===== config.mk =====
export PLATFORM = asap7
export DESIGN_NAME = nibble_serial_adder
export DESIGN_NICKNAME = d
export VERILOG_FILES = /design/src/rtl/nibble_serial_adder_pkg.sv /design/src/rtl/nibble_serial_adder_adder.sv /design/src/rtl/nibble_serial_adder.sv
export SDC_FILE = /design/constraint.sdc
export NUM_CORES = 1
export LEC_CHECK = 0
export ABC_AREA = 1
export ABC_CLOCK_PERIOD_IN_PS = 530
export BUFFER_PORTS_ARGS = -buffer_cell BUFx2_ASAP7_75t_R
export CORE_MARGIN = 2
export CORE_UTILIZATION = 50
export CORNER = TC
export DETAILED_ROUTE_END_ITERATION = 8
export PLACE_DENSITY = 0.76
export SYNTH_ARGS = -nofsm -noshare
export SYNTH_HDL_FRONTEND = slang
export SYNTH_HIERARCHICAL = 1
export SYNTH_MINIMUM_KEEP_SIZE = 0
export SYNTH_SLANG_ARGS = --single-unit
export TNS_END_PERCENT = 5

===== constraint.sdc =====
# times in ps, capacitances in fF
create_clock -name clk -period 530 [get_ports clk]
set_input_delay 26.5 -clock clk [delete_from_list [all_inputs] [get_ports clk]]
set_output_delay 26.5 -clock clk [all_outputs]
set_load 3 [all_outputs]

===== src/rtl/nibble_serial_adder_pkg.sv =====
// Shared definitions for the nibble-serial adder: controller states and digit sizing.
package nibble_serial_adder_pkg;

    localparam int unsigned NIBBLE_W    = 4;
    localparam int unsigned MAX_NIBBLES = 8;

    typedef enum logic [1:0] {
        IDLE = 2'd0,
        RUN  = 2'd1,
        DONE = 2'd2
    } state_e;

endpackage


===== src/rtl/nibble_serial_adder_adder.sv =====
// Combinational 4-bit ripple adder; also exposes the carry into the MSB for signed overflow.
module nibble_adder
    import nibble_serial_adder_pkg::*;
(
    input  logic [NIBBLE_W-1:0] a,
    input  logic [NIBBLE_W-1:0] b,
    input  logic                ci,
    output logic [NIBBLE_W-1:0] s,
    output logic                co,
    output logic                c_msb
);

    logic [NIBBLE_W:0] carry;

    always_comb begin
        carry    = '0;
        s        = '0;
        carry[0] = ci;
        for (int unsigned i = 0; i < NIBBLE_W; i++) begin
            s[i]       = a[i] ^ b[i] ^ carry[i];
            carry[i+1] = (a[i] & b[i]) | (carry[i] & (a[i] ^ b[i]));
        end
    end

    assign co    = carry[NIBBLE_W];
    assign c_msb = carry[NIBBLE_W-1];

endmodule


===== src/rtl/nibble_serial_adder.sv =====
// Serial adder processing one 4-bit digit per cycle with valid/ready handshakes on both sides.
// Optional signed-overflow output ovf is built when OVERFLOW_FLAG_EN is defined.
module nibble_serial_adder
    import nibble_serial_adder_pkg::*;
#(
    parameter int unsigned NIBBLES = 4
) (
    input  logic                         clk,
    input  logic                         rst_n,
    input  logic                         in_valid,
    output logic                         in_ready,
    input  logic [NIBBLE_W*NIBBLES-1:0]  a,
    input  logic [NIBBLE_W*NIBBLES-1:0]  b,
    input  logic                         cin,
    output logic                         out_valid,
    input  logic                         out_ready,
    output logic [NIBBLE_W*NIBBLES-1:0]  sum,
    output logic                         cout,
`ifdef OVERFLOW_FLAG_EN
    output logic                         ovf,
`endif
    output logic                         busy
);

    localparam int unsigned W     = NIBBLE_W * NIBBLES;
    localparam int unsigned IDX_W = $clog2(MAX_NIBBLES);

    state_e             state_q, state_d;
    logic [W-1:0]       a_q, a_d;
    logic [W-1:0]       b_q, b_d;
    logic [W-1:0]       sum_q, sum_d;
    logic               carry_q, carry_d;
    logic               cout_q, cout_d;
    logic [IDX_W-1:0]   idx_q, idx_d;

    logic [NIBBLE_W-1:0] nib_a, nib_b, nib_s;
    logic                nib_co, nib_cm;
    logic                in_hs, out_hs, last_nib;

    assign nib_a = a_q[idx_q*NIBBLE_W +: NIBBLE_W];
    assign nib_b = b_q[idx_q*NIBBLE_W +: NIBBLE_W];

    nibble_adder u_nibble_adder (
        .a     (nib_a),
        .b     (nib_b),
        .ci    (carry_q),
        .s     (nib_s),
        .co    (nib_co),
        .c_msb (nib_cm)
    );

`ifdef OVERFLOW_FLAG_EN
    logic ovf_q, ovf_d;
    assign ovf = ovf_q;
`else
    logic unused_cm;
    assign unused_cm = &{1'b0, nib_cm};
`endif

    always_comb begin
        in_ready = 1'b0;
        unique case (state_q)
            IDLE:    in_ready = 1'b1;
            DONE:    in_ready = out_ready;
            default: in_ready = 1'b0;
        endcase
    end

    assign out_valid = (state_q == DONE);
    assign busy      = (state_q == RUN);
    assign in_hs     = in_valid & in_ready;
    assign out_hs    = out_valid & out_ready;
    assign last_nib  = (idx_q == IDX_W'(NIBBLES - 1));

    always_comb begin
        state_d = state_q;
        a_d     = a_q;
        b_d     = b_q;
        sum_d   = sum_q;
        carry_d = carry_q;
        cout_d  = cout_q;
        idx_d   = idx_q;
`ifdef OVERFLOW_FLAG_EN
        ovf_d   = ovf_q;
`endif

        unique case (state_q)
            IDLE: ;
            RUN: begin
                sum_d[idx_q*NIBBLE_W +: NIBBLE_W] = nib_s;
                carry_d = nib_co;
                if (last_nib) begin
                    state_d = DONE;
                    cout_d  = nib_co;
                    idx_d   = '0;
`ifdef OVERFLOW_FLAG_EN
                    ovf_d   = nib_cm ^ nib_co;
`endif
                end else begin
                    idx_d = idx_q + 1'b1;
                end
            end
            DONE: begin
                if (out_hs) state_d = IDLE;
            end
            default: state_d = IDLE;
        endcase

        // in_ready is low in RUN, so this only fires from IDLE or as a DONE->RUN turnaround
        if (in_hs) begin
            state_d = RUN;
            a_d     = a;
            b_d     = b;
            carry_d = cin;
            idx_d   = '0;
        end
    end

    always_ff @(posedge clk or negedge rst_n) begin
        if (!rst_n) begin
            state_q <= IDLE;
            a_q     <= '0;
            b_q     <= '0;
            sum_q   <= '0;
            carry_q <= 1'b0;
            cout_q  <= 1'b0;
            idx_q   <= '0;
`ifdef OVERFLOW_FLAG_EN
            ovf_q   <= 1'b0;
`endif
        end else begin
            state_q <= state_d;
            a_q     <= a_d;
            b_q     <= b_d;
            sum_q   <= sum_d;
            carry_q <= carry_d;
            cout_q  <= cout_d;
            idx_q   <= idx_d;
`ifdef OVERFLOW_FLAG_EN
            ovf_q   <= ovf_d;
`endif
        end
    end

    assign sum  = sum_q;
    assign cout = cout_q;

endmodule


Yosys cells after proc, flatten, opt, wreduce, memory -nomap -nowiden

Cells that the tools add are included.

Register bits after elaboration: 55
Bits of input ports: 37
Output and inout port bits: 20
Word-level logic and storage cells: 56

Add/sub/neg operators: 2
Equal/unequal tests: 6
Shift operators: 4
Multiplexer cells: 11
Bitwise gates (word level): 22
Reduce and logical (&&, ||, !) cells: 4

Operators by type and width:

| kind                                                                    | count |
|---|---|
| 5-bit negation with 34-bit output                                       | 1 |
| 4-bit by 34-bit variable shift with 16-bit output, first input constant | 1 |
| 4-bit by 34-bit indexed part select with 16-bit output                  | 1 |
| 16-bit by 6-bit indexed part select with 4-bit output                   | 2 |
| 16-bit bitwise mux                                                      | 1 |
| 1-bit bitwise AND                                                       | 10 |
| 3-bit 2-to-1 mux                                                        | 3 |
| 1-bit XOR                                                               | 8 |
| 2-bit 2-to-1 mux                                                        | 3 |
| 3-bit by 1-bit != test with 1-bit output, second input constant         | 2 |
| 2-bit case mux with 3 select lines                                      | 1 |
| 1-bit bitwise OR                                                        | 4 |
| 3-bit by 1-bit adder with 3-bit output, second input constant           | 1 |
| 3-bit by 2-bit == test with 1-bit output, second input constant         | 1 |
| 3-bit AND reduction                                                     | 1 |
| 2-bit by 1-bit == test with 1-bit output, second input constant         | 1 |
| 2-bit == test, second input constant                                    | 1 |
| 2-bit zero test                                                         | 1 |
| 1-bit 2-to-1 mux                                                        | 2 |
| 2-bit != test, second input constant                                    | 1 |
| 1-bit case mux with 2 select lines                                      | 1 |
| 2-bit AND reduction                                                     | 1 |
| 2-bit nonzero test                                                      | 1 |

Depth between registers and ports, before layout

Gate-level depths: netlist of the first run.

Depth after elaboration: 12
Mapped depth: 17

Cells and area by module

The synthesis of the first run kept the hierarchy.

Modules (own cells, without submodules):

| module              | times used | cells each | area an instance (um^2) | sequential area each (um^2) |
|---|---|---|---|---|
| nibble_serial_adder | 1          | 304        | 47.283                  | 20.849 |
| nibble_adder        | 1          | 12         | 1.400                   | 0.000 |

Worst setup path before layout of the first run

OpenSTA, ideal clock, no wires.

Kind: register to register
Start point: register idx_q[0]
End point: register sum_q[3], in the netlist sum[3]
Library setup time: 21.8 ps
Data arrival time: 421.0 ps
Setup slack: 87.2 ps
Cell stages (with the launch flop): 17
Buffers on the path: 3
Clock period less this slack: 442.8 ps
Cell sequence: DFFASRHQNx1 -> BUFx6f -> BUFx2 -> NOR2x1 -> OAI21x1 -> AOI21x1 -> FAx1 -> INVx3 -> FAx1 -> INVx3 -> FAx1 -> INVx3 -> FAx1 -> INVx3 -> BUFx2 -> NOR3x1 -> NOR2x1

Longest elaborated chain between the ends: 11
Elaborated cells between the ends (all ways): 23
Those cells by class: add/sub (1); shift (4); mux (1); bitwise (17)

Ends and longest elaborated chain:

| element                                                  | RTL line                        | source |
|---|---|---|
| from (decl)                                              | nibble_serial_adder.sv:34       | `logic [IDX_W-1:0] idx_q, idx_d;` |
| from (signal assigned)                                   | nibble_serial_adder.sv:138      | `idx_q <= idx_d;` |
| 16-bit by 6-bit indexed part select with 4-bit output *  | nibble_serial_adder.sv:41       | `assign nib_b = b_q[idx_q*NIBBLE_W +: NIBBLE_W];` |
| named net nib_b[0]                                       | nibble_serial_adder.sv:36       | `logic [NIBBLE_W-1:0] nib_a, nib_b, nib_s;` |
| 1-bit XOR                                                | nibble_serial_adder_adder.sv:21 | `carry[i+1] = (a[i] & b[i]) \| (carry[i] & (a[i] ^ b[i]));` |
| 1-bit bitwise AND                                        | nibble_serial_adder_adder.sv:21 |  |
| 1-bit bitwise OR *                                       | nibble_serial_adder_adder.sv:21 |  |
| 1-bit bitwise AND *                                      | nibble_serial_adder_adder.sv:21 |  |
| 1-bit bitwise OR *                                       | nibble_serial_adder_adder.sv:21 |  |
| 1-bit bitwise AND *                                      | nibble_serial_adder_adder.sv:21 |  |
| 1-bit bitwise OR *                                       | nibble_serial_adder_adder.sv:21 |  |
| named net nib_cm                                         | nibble_serial_adder.sv:37       | `logic nib_co, nib_cm;` |
| 1-bit XOR *                                              | nibble_serial_adder_adder.sv:20 | `s[i] = a[i] ^ b[i] ^ carry[i];` |
| named net nib_s[3]                                       | nibble_serial_adder.sv:36       |  |
| 4-bit by 34-bit indexed part select with 16-bit output * | nibble_serial_adder.sv:90       | `sum_d[idx_q*NIBBLE_W +: NIBBLE_W] = nib_s;` |
| 16-bit bitwise mux *                                     | nibble_serial_adder.sv:90       |  |
| to (signal assigned)                                     | nibble_serial_adder.sv:135      | `sum_q <= sum_d;` |
| to (decl)                                                | nibble_serial_adder.sv:31       | `logic [W-1:0] sum_q, sum_d;` |

Mark *: on every way through the listed nets, which the timed path passes. The rest lies on a longest branch.
A chain may end at the register's enable or synchronous reset.

Worst setup path after layout of the first run

Ends and elaborated chain as after synthesis.

==> reports/metrics.yaml, run 1 <==
power:
  p_leak_nw: 36.8
  ir_drop_mv: 4.74
  p_per_area_nw_per_um2: 13800
  power.total_w: 0.000838
timing:
  layout_setup_ws_ps: 42.3
  finalSetupViolCount: 0
  clock_skew_ps: 8.02
  rsz0062_at_grt: "false"
  finalCriticalPeriod_ps: 488
  final.setup.tns_ps: 0
  tightest_slew_ps: 244
  slew_headroom_pct: 23.8
  period_share_pct: 92.0
  maxSlewViolCount: 0
  fin_hold_ws_ps: 4.97
  fmaxAchievable_ghz: 2.05
  finalHoldViolations: 0
critical_path:
  cp-start-kind: "flip-flop"
  reg2reg_depth: 14
  cp-endpoint: "sum[3]"
  rrSetupSlack_ps: 42
  path_class: "flip-flop to flip-flop"
  cp_num_cells: 14
  crit_fanout: 11
  cp_slowest_cell: "DFFASRHQNx1"
  critPathLaunch: "idx_q[0]"
  worstPathRequired_ps: 573
  worst-path-buf-inv: 5
  r2r_end: "sum[3]"
  cp-end-kind: "flip-flop"
  crit_arrival_ps: 530
  cp_cell_sequence: "INVx2 -> NOR2x1 -> OAI21x1 -> AOI21x1 -> FAx1 -> INVx3 -> FAx1 -> INVx3 -> FAx1 -> INVx3 -> FAx1 -> INVx3 -> NOR3x1 -> NOR2x1"
  r2r-start: "idx_q[0]"
  critical-path-top-delay-family: "adder cells"
  slowest_delay_ps: 101
grt:
  grt-ovfl-total: 0
  grt_start_max_net_pins: 56
  grt_pass1_wl_um: 1500
  grt_use_total_pct: 5.75
  grt_pass1_vias: 3090
layout:
  nFillCells: 502
  diodes: 0
  drive_above_1_share_pct: 32.9
  area_growth_pct: 24.3
  fin_nets: 523
  final_core_util_pct: 65.5
clocking:
  htree_levels: 2
  numCtsBuffers: 5
  clk_pin_slew_ps: 54
  cts_sinks: 55
  ctsResizeCount: 0
  cts_tree: "built"
  cts_buffer_depth: 2
  cts_root_buffer: "BUFx2"
  worstSkewPairLatency_ps: 62
  postCtsSetupBuffers: 0
route:
  vias: 3161
  drt-initial-drc-count: 70
  wl_per_cell_um: 1.57
  final_antenna_net_count: 0
  routed_wl_um: 866
  first_pass_iters: 4
  drc: 0
  avgViaCountPerCell: 5.72
placed_design:
  place.gp.congestion: 0.548
  dp_hpwl_um: 646
  dpl_worst_slack_ps: 50.9
  port_buffers: 56
die:
  num_io_pins: 57
  die_h_um: 13.9
  rows: 35
  die_w_um: 13.9
  die-area_um2: 192
  core_um2: 92.4
  start_util_pct: 52.7
run:
  max_cap_viol_count: 0
synth:
  netlist-cell-type-count: 23
  synth_cells: 316
  synth.avg_cell_area_um2: 0.154
  ys_ff_latch: 55
  ys_seq_area_share_pct: 42.8
  synth_area_um2: 48.7
  yosysWarningCount: 33
min_path:
  min_path_type: "primary input to async pin"
outcome:
  status: "completed"
[cell usage in the layout (no fill, tap or decap), drive strengths merged]
master,count
NOR2,53
DFFASRHQN,55
XOR2,1
INV,37
TIEHI,55
AO21,1
NAND3,3
OAI21,55
NOR3,22
NAND2,36
BUF,135
OR3,1
FA,4
AOI21,25
[routing by layer]
metal	vias up	GRT usage, %	wire length [um]
M1	1258	-	-
M2	1732	12.4	327
M3	140	11.9	439
M4	31	1.91	66
M5	0	1.68	33
M6	0	0	0
M7	-	0	0
[registers in the layout (all words and copies together), names as in the netlist]
register	count
idx_q	3
a_q	16
cout	1
b_q	16
state_q	2
carry_q	1
sum	16
[power breakdown]
part / switching [W] / internal [W] / leakage, nW
sequential: 0.0000498 / 0.000210 / 9.62
clock: 0.0000421 / 0.0000134 / 0.699
combinational: 0.000352 / 0.000170 / 26.5
[logic make-up (layout without fill, tap and decap cells)]
group           after synthesis  count (layout)  share of synthesized area, %
fa+ha+maj                     4               4                          1.68
buf+inv                      59             172                          9.61
simple gates                115             115                          26.1
other cells                   1              55                        0.0898
flops                        55              55                          42.8
xor+xnor                      1               1                         0.329
compound gates               81              81                          19.3
[what timing repair did]
item                                   4_1_cts  5_1_grt
setup endpoints to repair                    0        0
endpoints found under the hold margin       34        0
hold buffers                                68        0
[layout make-up]
| type | instances | area [um^2] | area share [%] |
|---|---|---|---|
| sequential | 55 | 20.8 | 34.5 |
| multi-input combinational | 201 | 23.1 | 38.2 |
| tap | 70 | 2.04 | 3.37 |
| clock buffer | 5 | 0.365 | 0.603 |
| inverter | 34 | 1.81 | 2.99 |
| tie | 55 | 2.41 | 3.98 |
| timing repair buffer | 130 | 9.62 | 15.9 |
| clock inverter | 3 | 0.292 | 0.482 |
[Yosys cell counts]
cell | count | share of area (%)
NAND3x2 | 3 | 1.8
INVx3 | 10 | 1.5
DFFASRHQNx1 | 55 | 43
NAND2x2 | 2 | 0.60
NAND2x1 | 34 | 6.1
NOR3x1 | 20 | 6.6
BUFx2 | 5 | 0.75
INVx2 | 2 | 0.24
FAx1 | 4 | 1.7
NOR3x2 | 2 | 1.2
OAI21x1 | 55 | 13
AO21x1 | 1 | 0.18
BUFx4f | 1 | 0.24
TIEHIx1 | 1 | 0.090
AOI21x1 | 25 | 6.0
BUFx6f | 12 | 3.6
NOR2x2 | 1 | 0.30
BUFx3 | 6 | 1.1
INVx1 | 22 | 2.0
XOR2x2 | 1 | 0.33
BUFx5 | 1 | 0.24
NOR2x1 | 52 | 9.3
OR3x1 | 1 | 0.18
[worst min-delay path by stage]
stage	startpoint	to	slack (ps)
6_report	rst_n	sum[12]	5
5_1_grt	a[0]	a_q[0]	6
4_1_cts	b[6]	b_q[6]	8
3_5_place_dp	a[10]	a_q[10]	52
3_3_place_gp	b[6]	b_q[6]	52
2_1_floorplan	rst_n	a_q[0]	5
[stage by stage]
step,std cells,instance area [um^2]
after global routing,553,60.5
after detailed placement,477,54.9
after floorplan,370,51.0
after global placement,477,54.9
final,553,60.5
after CTS,553,60.5
No activity file was read; power rests on OpenSTA's default activity.
==> inputs of run 2 (changes only) <==
Settings changed: ABC_AREA 1 to not set, PLACE_DENSITY 0.76 to 0.77.
==> run 2 against run 1 <==
Die area fell by 8.6%. Maximum frequency increased by 2.3%. Critical path depth is 2 lower. Register-to-register slack gained 11 ps. Clock skew increased by 0.47 ps. Core utilization is essentially flat. Combinational power down 8.0%. Sequential cell count is the same. Total power fell by 6.8%. Count of clock-buffer cells in the layout rose by 1.
==> reports/metrics.yaml, run 2 <==
outcome:
  status: "completed"
critical_path:
  crit_arrival_ps: 520  # -11 ps
  cp_cell_sequence: "BUFx3 -> NAND2x1 -> OA211x2 -> OA21x2 -> FAx1 -> INVx3 -> FAx1 -> INVx3 -> FAx1 -> INVx3 -> AND5x1 -> AO21x1"
  critical-path-top-delay-family: "adder cells"
  cp-end-kind: "flip-flop"
  crit_fanout: 16  # +5
  path_class: "flip-flop to flip-flop"
  worst-path-buf-inv: 4  # -1
  worstPathRequired_ps: 573  # about the same
  slowest_delay_ps: 100  # about the same
  cp-start-kind: "flip-flop"
  cp_slowest_cell: "DFFASRHQNx1"
timing:
  fmaxAchievable_ghz: 2.10  # +2.3%
  tightest_slew_ps: 251  # +7.58 ps
  clock_skew_ps: 8.49  # +0.468 ps
  slew_headroom_pct: 21.4  # -2.4 points
  fin_hold_ws_ps: 0.219  # -4.75 ps
  finalCriticalPeriod_ps: 477  # -11.0 ps
  period_share_pct: 89.9  # -2.1 points
  maxSlewViolCount: 0  # unchanged
  final.setup.tns_ps: 0  # unchanged
  finalSetupViolCount: 0  # unchanged
  finalHoldViolations: 0  # unchanged
  rsz0062_at_grt: "false"
die:
  die-area_um2: 176  # -8.6%
  start_util_pct: 52.4  # -0.36 points
  core_um2: 81.8  # -11%
  rows: 33  # -5.7%
  die_h_um: 13.3  # -4.4%
  num_io_pins: 57  # unchanged
  die_w_um: 13.3  # -4.4%
synth:
  netlist-cell-type-count: 27  # +17%
  async_reset_ff_share_pct: 100  # unchanged
  ys_ff_latch: 55  # unchanged
  yosysWarningCount: 33  # unchanged
  synth_top_area_share_pct: 48.7  # +5.9 points
  ys_seq_area_share_pct: 48.7  # +5.9 points
  synth.avg_cell_area_um2: 0.146  # -5.5%
  synth_cells: 294  # -7.0%
  synth.most_common_cell: "DFFASRHQNx1"
  yosys-top-cells-count: "DFFASRHQNx1, INVx1, AO21x1"
  synth.largest_area_cell: "DFFASRHQNx1"
  synth_area_um2: 42.8  # -12%
  ys.flop_type: "DFFASRHQNx1"
  synth_area_leaders: "DFFASRHQNx1, OA21x2, AO21x1"
route:
  drt-initial-drc-count: 91  # +30%
  first_pass_iters: 4  # unchanged
  wl_per_cell_um: 1.67  # +6.5%
  routed_wl_um: 852  # -1.6%
  drc: 0  # unchanged
  avgViaCountPerCell: 6.04  # +5.6%
  vias: 3085  # -2.4%
  final_antenna_net_count: 0  # unchanged
layout:
  fin_cells: 511  # -7.6%
  layout_commonest_cell: "BUFx2"
  area_growth_pct: 25.0
  diodes: 0  # unchanged
  nFillCells: 448  # -11%
  fin_nets: 485  # -7.3%
  drive_above_1_share_pct: 46.1  # +13 points
  final_cell_mix: "BUFx2, DFFASRHQNx1, TIEHIx1, INVx1, AO21x1"
grt:
  grt_pass1_vias: 2869  # -7.2%
  grt_start_max_net_pins: 56  # unchanged
  grt_use_total_pct: 5.87  # +0.12 points
  grt-ovfl-total: 0  # unchanged
  grt_pass1_wl_um: 1400  # -6.2%
clocking:
  htree_levels: 2  # unchanged
  ctsResizeCount: 0  # unchanged
  clk_pin_slew_ps: 52  # -3 ps
  cts_sinks: 55  # unchanged
  worstSkewPairLatency_ps: 61  # -2 ps
  cts_tree: "built"
  numCtsBuffers: 5  # unchanged
  cts_root_buffer: "BUFx2"
  cts_buffer_depth: 2  # unchanged
power:
  power.total_w: 0.000781  # -6.8%
  p_leak_nw: 34.5  # -6.2%
  ir_drop_mv: 3.89  # -18%
  p_per_area_nw_per_um2: 14600  # +5.3%
placed_design:
  placedCellCount: 453  # -5.0%
  port_buffers: 56  # unchanged
  place.gp.congestion: 0.574  # +4.7%
  dp_hpwl_um: 626  # -3.0%
run:
  max_cap_viol_count: 0  # unchanged
min_path:
  min_path_type: "primary input to async pin"
-- run 2: timing repair --
action / 4_1_cts / 5_1_grt
hold buffers: 50 / 0
setup buffers: 0 / 0
hold endpoints to repair: 34 / 0
-- run 2: worst register-to-register path: cells and delay by family, from the launching register on --
family                   cells  stage delay [ps]
adder cells (fa/ha/maj)      3              126
flip-flops                   1              100
buffers and inverters        4               94
AO/OA/AOI/OAI                3               82
AND/OR/NAND/NOR              2               57
-- run 2: final cells by class --
cell class	count	area, um^2	share of cell area [%]
Multi-Input combinational cell	168	17.3	32.4
Clock inverter	2	0.146	0.272
Inverter	49	2.38	4.44
Sequential cell	55	20.8	38.9
Tap cell	66	1.92	3.59
Timing Repair Buffer	110	8.08	15.1
Clock buffer	6	0.437	0.817
Tie cell	55	2.41	4.49
-- run 2: cell families after synthesis --
kind of cell               share of synthesized area [%]
buffers and inverters                               10.8
AOI/OAI and AO/OA                                   19.6
other                                              0.102
adders and majority gates                           1.91
DFF                                                 48.7
and+or+nand+nor                                     18.9
-- run 2: routing by layer --
layer,up-vias,routed length [um],global-route usage [%]
M6,0,0,0
M1,1208,-,-
M5,0,37,1.80
M7,-,0,0
M2,1644,323,13.1
M3,192,404,11.6
M4,41,86,2.18
-- run 2: through the flow --
stage,setup slack (ps),area [um^2],util [%]
floorplan,69.0,45.2,-
global route,36.5,53.5,65.5
global placement,74.3,49.3,60.3
CTS,54.9,53.5,65.5
detailed placement,65.3,49.3,60.3
finish,53.3,53.5,65.5
-- run 2: where the power goes --
group          total (W)  switching [W]  internal [W]
Clock          0.0000512      0.0000380     0.0000132
Sequential      0.000250      0.0000413      0.000208
Combinational   0.000480       0.000251      0.000229
Total           0.000781       0.000330      0.000451
-- run 2: worst paths after layout --
check / to / slack [ps] / from / depth (start not counted)
max: sum[3] / 53 / idx_q[1] / 12
min: b_q[14] / 0.2 / rst_n / 1
max reg2reg: sum[3] / 53 / idx_q[1] / 12
min reg2reg: sum[0] / 67 / sum[0] / 2
max in group asynchronous: sum[7] / 466 / rst_n / 1
min in group clk: state_q[1] / 2 / out_ready / 4
==> inputs of run 3 (changes only) <==
Settings changed: MAX_ROUTING_LAYER set to M5, TNS_END_PERCENT 5 to 1.
==> run 3 against run 2 <==
Clock skew down 1.2 ps. Worst hold slack better by 1.4 ps. Non-clock buffer count did not move. Count of clock-buffer cells in the layout stayed put. First-iteration DRC count up 42%. Die area stayed put. Critical endpoint unchanged.
==> reports/metrics.yaml, run 3 (synthesized netlist as in run 2, its figures left out) <==
layout:
  diodes: 0  # unchanged
  final_cell_mix: "BUFx2, DFFASRHQNx1, TIEHIx1, INVx1, AO21x1"
  layout_commonest_cell: "BUFx2"
  area_growth_pct: 25.0  # unchanged
  seq_area_um2: 20.8  # unchanged
  multiInputGateArea_um2: 17.3  # unchanged
  fin_nets: 485  # unchanged
  drive_above_1_share_pct: 46.1  # unchanged
  nFillCells: 438  # -2.2%
critical_path:
  reg2reg_depth: 13  # +1
  rrSetupSlack_ps: 55  # +2 ps
  path_class: "flip-flop to flip-flop"
  cp_cell_sequence: "INVx1 -> OA211x2 -> OA21x2 -> FAx1 -> INVx3 -> FAx1 -> INVx3 -> FAx1 -> INVx3 -> FAx1 -> INVx3 -> AND5x1 -> AO21x1"
  cp-end-kind: "flip-flop"
  slowest_delay_ps: 85  # -15 ps
  cp_slowest_cell: "DFFASRHQNx1"
  worstPathRequired_ps: 573  # about the same
  crit_fanout: 8  # -8
  r2r-start: "idx_q[0]"
  crit_arrival_ps: 518  # about the same
  critPathLaunch: "idx_q[0]"
  r2r_end: "sum[3]"
  cp-start-kind: "flip-flop"
clocking:
  clk_pin_slew_ps: 49  # -3 ps
  ctsResizeCount: 0  # unchanged
  postCtsSetupBuffers: 0  # unchanged
  numCtsBuffers: 5  # unchanged
  cts_tree: "built"
  cts_root_buffer: "BUFx2"
  htree_levels: 2  # unchanged
  cts_buffer_depth: 2  # unchanged
  cts_sinks: 55  # unchanged
  worstSkewPairLatency_ps: 59  # about the same
die:
  rows: 33  # unchanged
  die-area_um2: 176  # unchanged
  num_io_pins: 57  # unchanged
  die_h_um: 13.3  # unchanged
  core_um2: 81.8  # unchanged
  start_util_pct: 52.4  # unchanged
  die_w_um: 13.3  # unchanged
grt:
  m2_usage_pct: 13.5  # +0.39 points
  grt_busiest_layer: "M2"
  grt_use_total_pct: 7.79  # +1.9 points
  grt_pass1_wl_um: 1400  # -0.14%
  grt_pass1_vias: 2928  # +2.1%
  grt-ovfl-total: 0  # unchanged
  groute.layer.m4.usage_pct: 1.92  # -0.27 points
  grt_util_m3_pct: 11.6  # +0.068 points
  grt_start_max_net_pins: 56  # unchanged
route:
  drt-initial-drc-count: 129  # +42%
  vias: 3116  # +1.0%
  first_pass_iters: 4  # unchanged
  wl_per_cell_um: 1.69  # +1.6%
  drt-m2-wl_um: 331  # +2.5%
  drc: 0  # unchanged
  routed_wl_um: 866  # +1.6%
  wl_m3_um: 410  # +1.5%
  dr_wl_m4_um: 78  # -9.3%
  final_antenna_net_count: 0  # unchanged
  avgViaCountPerCell: 6.10  # +1.0%
timing:
  period_share_pct: 89.6  # -0.30 points
  maxSlewViolCount: 0  # unchanged
  rsz0062_at_grt: "false"
  layout_setup_ws_ps: 54.9  # +1.57 ps
  finalHoldViolations: 0  # unchanged
  clock_skew_ps: 7.28  # -1.20 ps
  slew_headroom_pct: 23.4  # +2.0 points
  finalSetupViolCount: 0  # unchanged
  tightest_slew_ps: 245  # -6.25 ps
  final.setup.tns_ps: 0  # unchanged
  finalCriticalPeriod_ps: 475  # -1.57 ps
  fmaxAchievable_ghz: 2.10  # +0.33%
min_path:
  hp-start: "out_ready"
  min_path_type: "primary input to flip-flop"
  hold_end: "state_q[1]"
  min_path_cells: 4
power:
  sw_frac_of_total_pct: 42.3  # about the same
  power_frac_comb_pct: 61.5  # about the same
  seq_power_share_pct: 32.0  # about the same
  p_per_area_nw_per_um2: 14600  # about the same
  p_switching_w: 0.000330  # about the same
  p_int_w: 0.000450  # about the same
  p_leak_nw: 34.5  # unchanged
  clock_power_share_pct: 6.5  # about the same
  ir_drop_mv: 4.02  # +3.3%
placed_design:
  place.gp.congestion: 0.627  # +9.4%
  dpl_worst_slack_ps: 64.6  # -0.704 ps
  port_buffers: 56  # unchanged
  dp_hpwl_um: 624  # -0.45%
run:
  max_cap_viol_count: 0  # unchanged
outcome:
  status: "completed"
-- run 3: cell counts in the layout (fill, tap and decap cells not counted) --
Identical to the previous run, type by type.
-- run 3: power groups by stage --
stage | Sequential (W) | Clock [W] | Combinational (W)
detailed placement | 0.000254 | 0 | 0.000474
floorplan | 0.000238 | 0 | 0.000435
finish | 0.000250 | 0.0000509 | 0.000480
global placement | 0.000254 | 0 | 0.000468
global route | 0.000253 | 0.0000547 | 0.000503
CTS | 0.000249 | 0.0000521 | 0.000481
-- run 3: stage by stage --
stage	hold WS, ps	total power [W]	cells	cell area (um^2)	utilization (%)
2_1_floorplan	5.34	0.000672	348	45.2	-
5_1_grt	0.767	0.000811	511	53.5	65.5
3_3_place_gp	51.1	0.000722	453	49.3	60.3
4_1_cts	0.290	0.000783	511	53.5	65.5
6_report	1.59	0.000781	511	53.5	65.5
3_5_place_dp	51.3	0.000728	453	49.3	60.3
-- run 3: worst max-delay path: cells and delay by family, from the launching register on --
kind                     cells  cell delay [ps]
AO/OA/AOI/OAI                3               92
adder cells (fa/ha/maj)      4              154
buffers and inverters        5               86
flip-flops                   1               85
AND/OR/NAND/NOR              1               42
-- run 3: timing repair --
| action | in CTS | in global routing |
|---|---|---|
| endpoints found under the setup margin | 0 | 0 |
| hold buffers | 50 | 0 |
| endpoints found under the hold margin | 34 | 0 |
-- run 3: per-layer routing --
layer | vias to the layer above | share of wire (%)
M7 | - | 0
M6 | 0 | 0
M5 | 0 | 5.3
M4 | 40 | 9.0
M3 | 207 | 47
M2 | 1662 | 38
M1 | 1207 | -
-- run 3: final cells by class --
type | count | share of cell area, %
Tie cell | 55 | 4.49
Inverter | 49 | 4.44
Timing Repair Buffer | 110 | 15.1
Tap cell | 66 | 3.59
Clock inverter | 2 | 0.272
Clock buffer | 6 | 0.817
Multi-Input combinational cell | 168 | 32.4
Sequential cell | 55 | 38.9
-- run 3: worst max-delay path by stage --
stage | to | slack (ps) | depth (start not counted)
6_report | sum[3] | 55 | 13
5_1_grt | sum[3] | 37 | 13
4_1_cts | sum[3] | 54 | 13
3_5_place_dp | sum[3] | 65 | 13
3_3_place_gp | sum[3] | 74 | 13
2_1_floorplan | sum[3] | 69 | 15
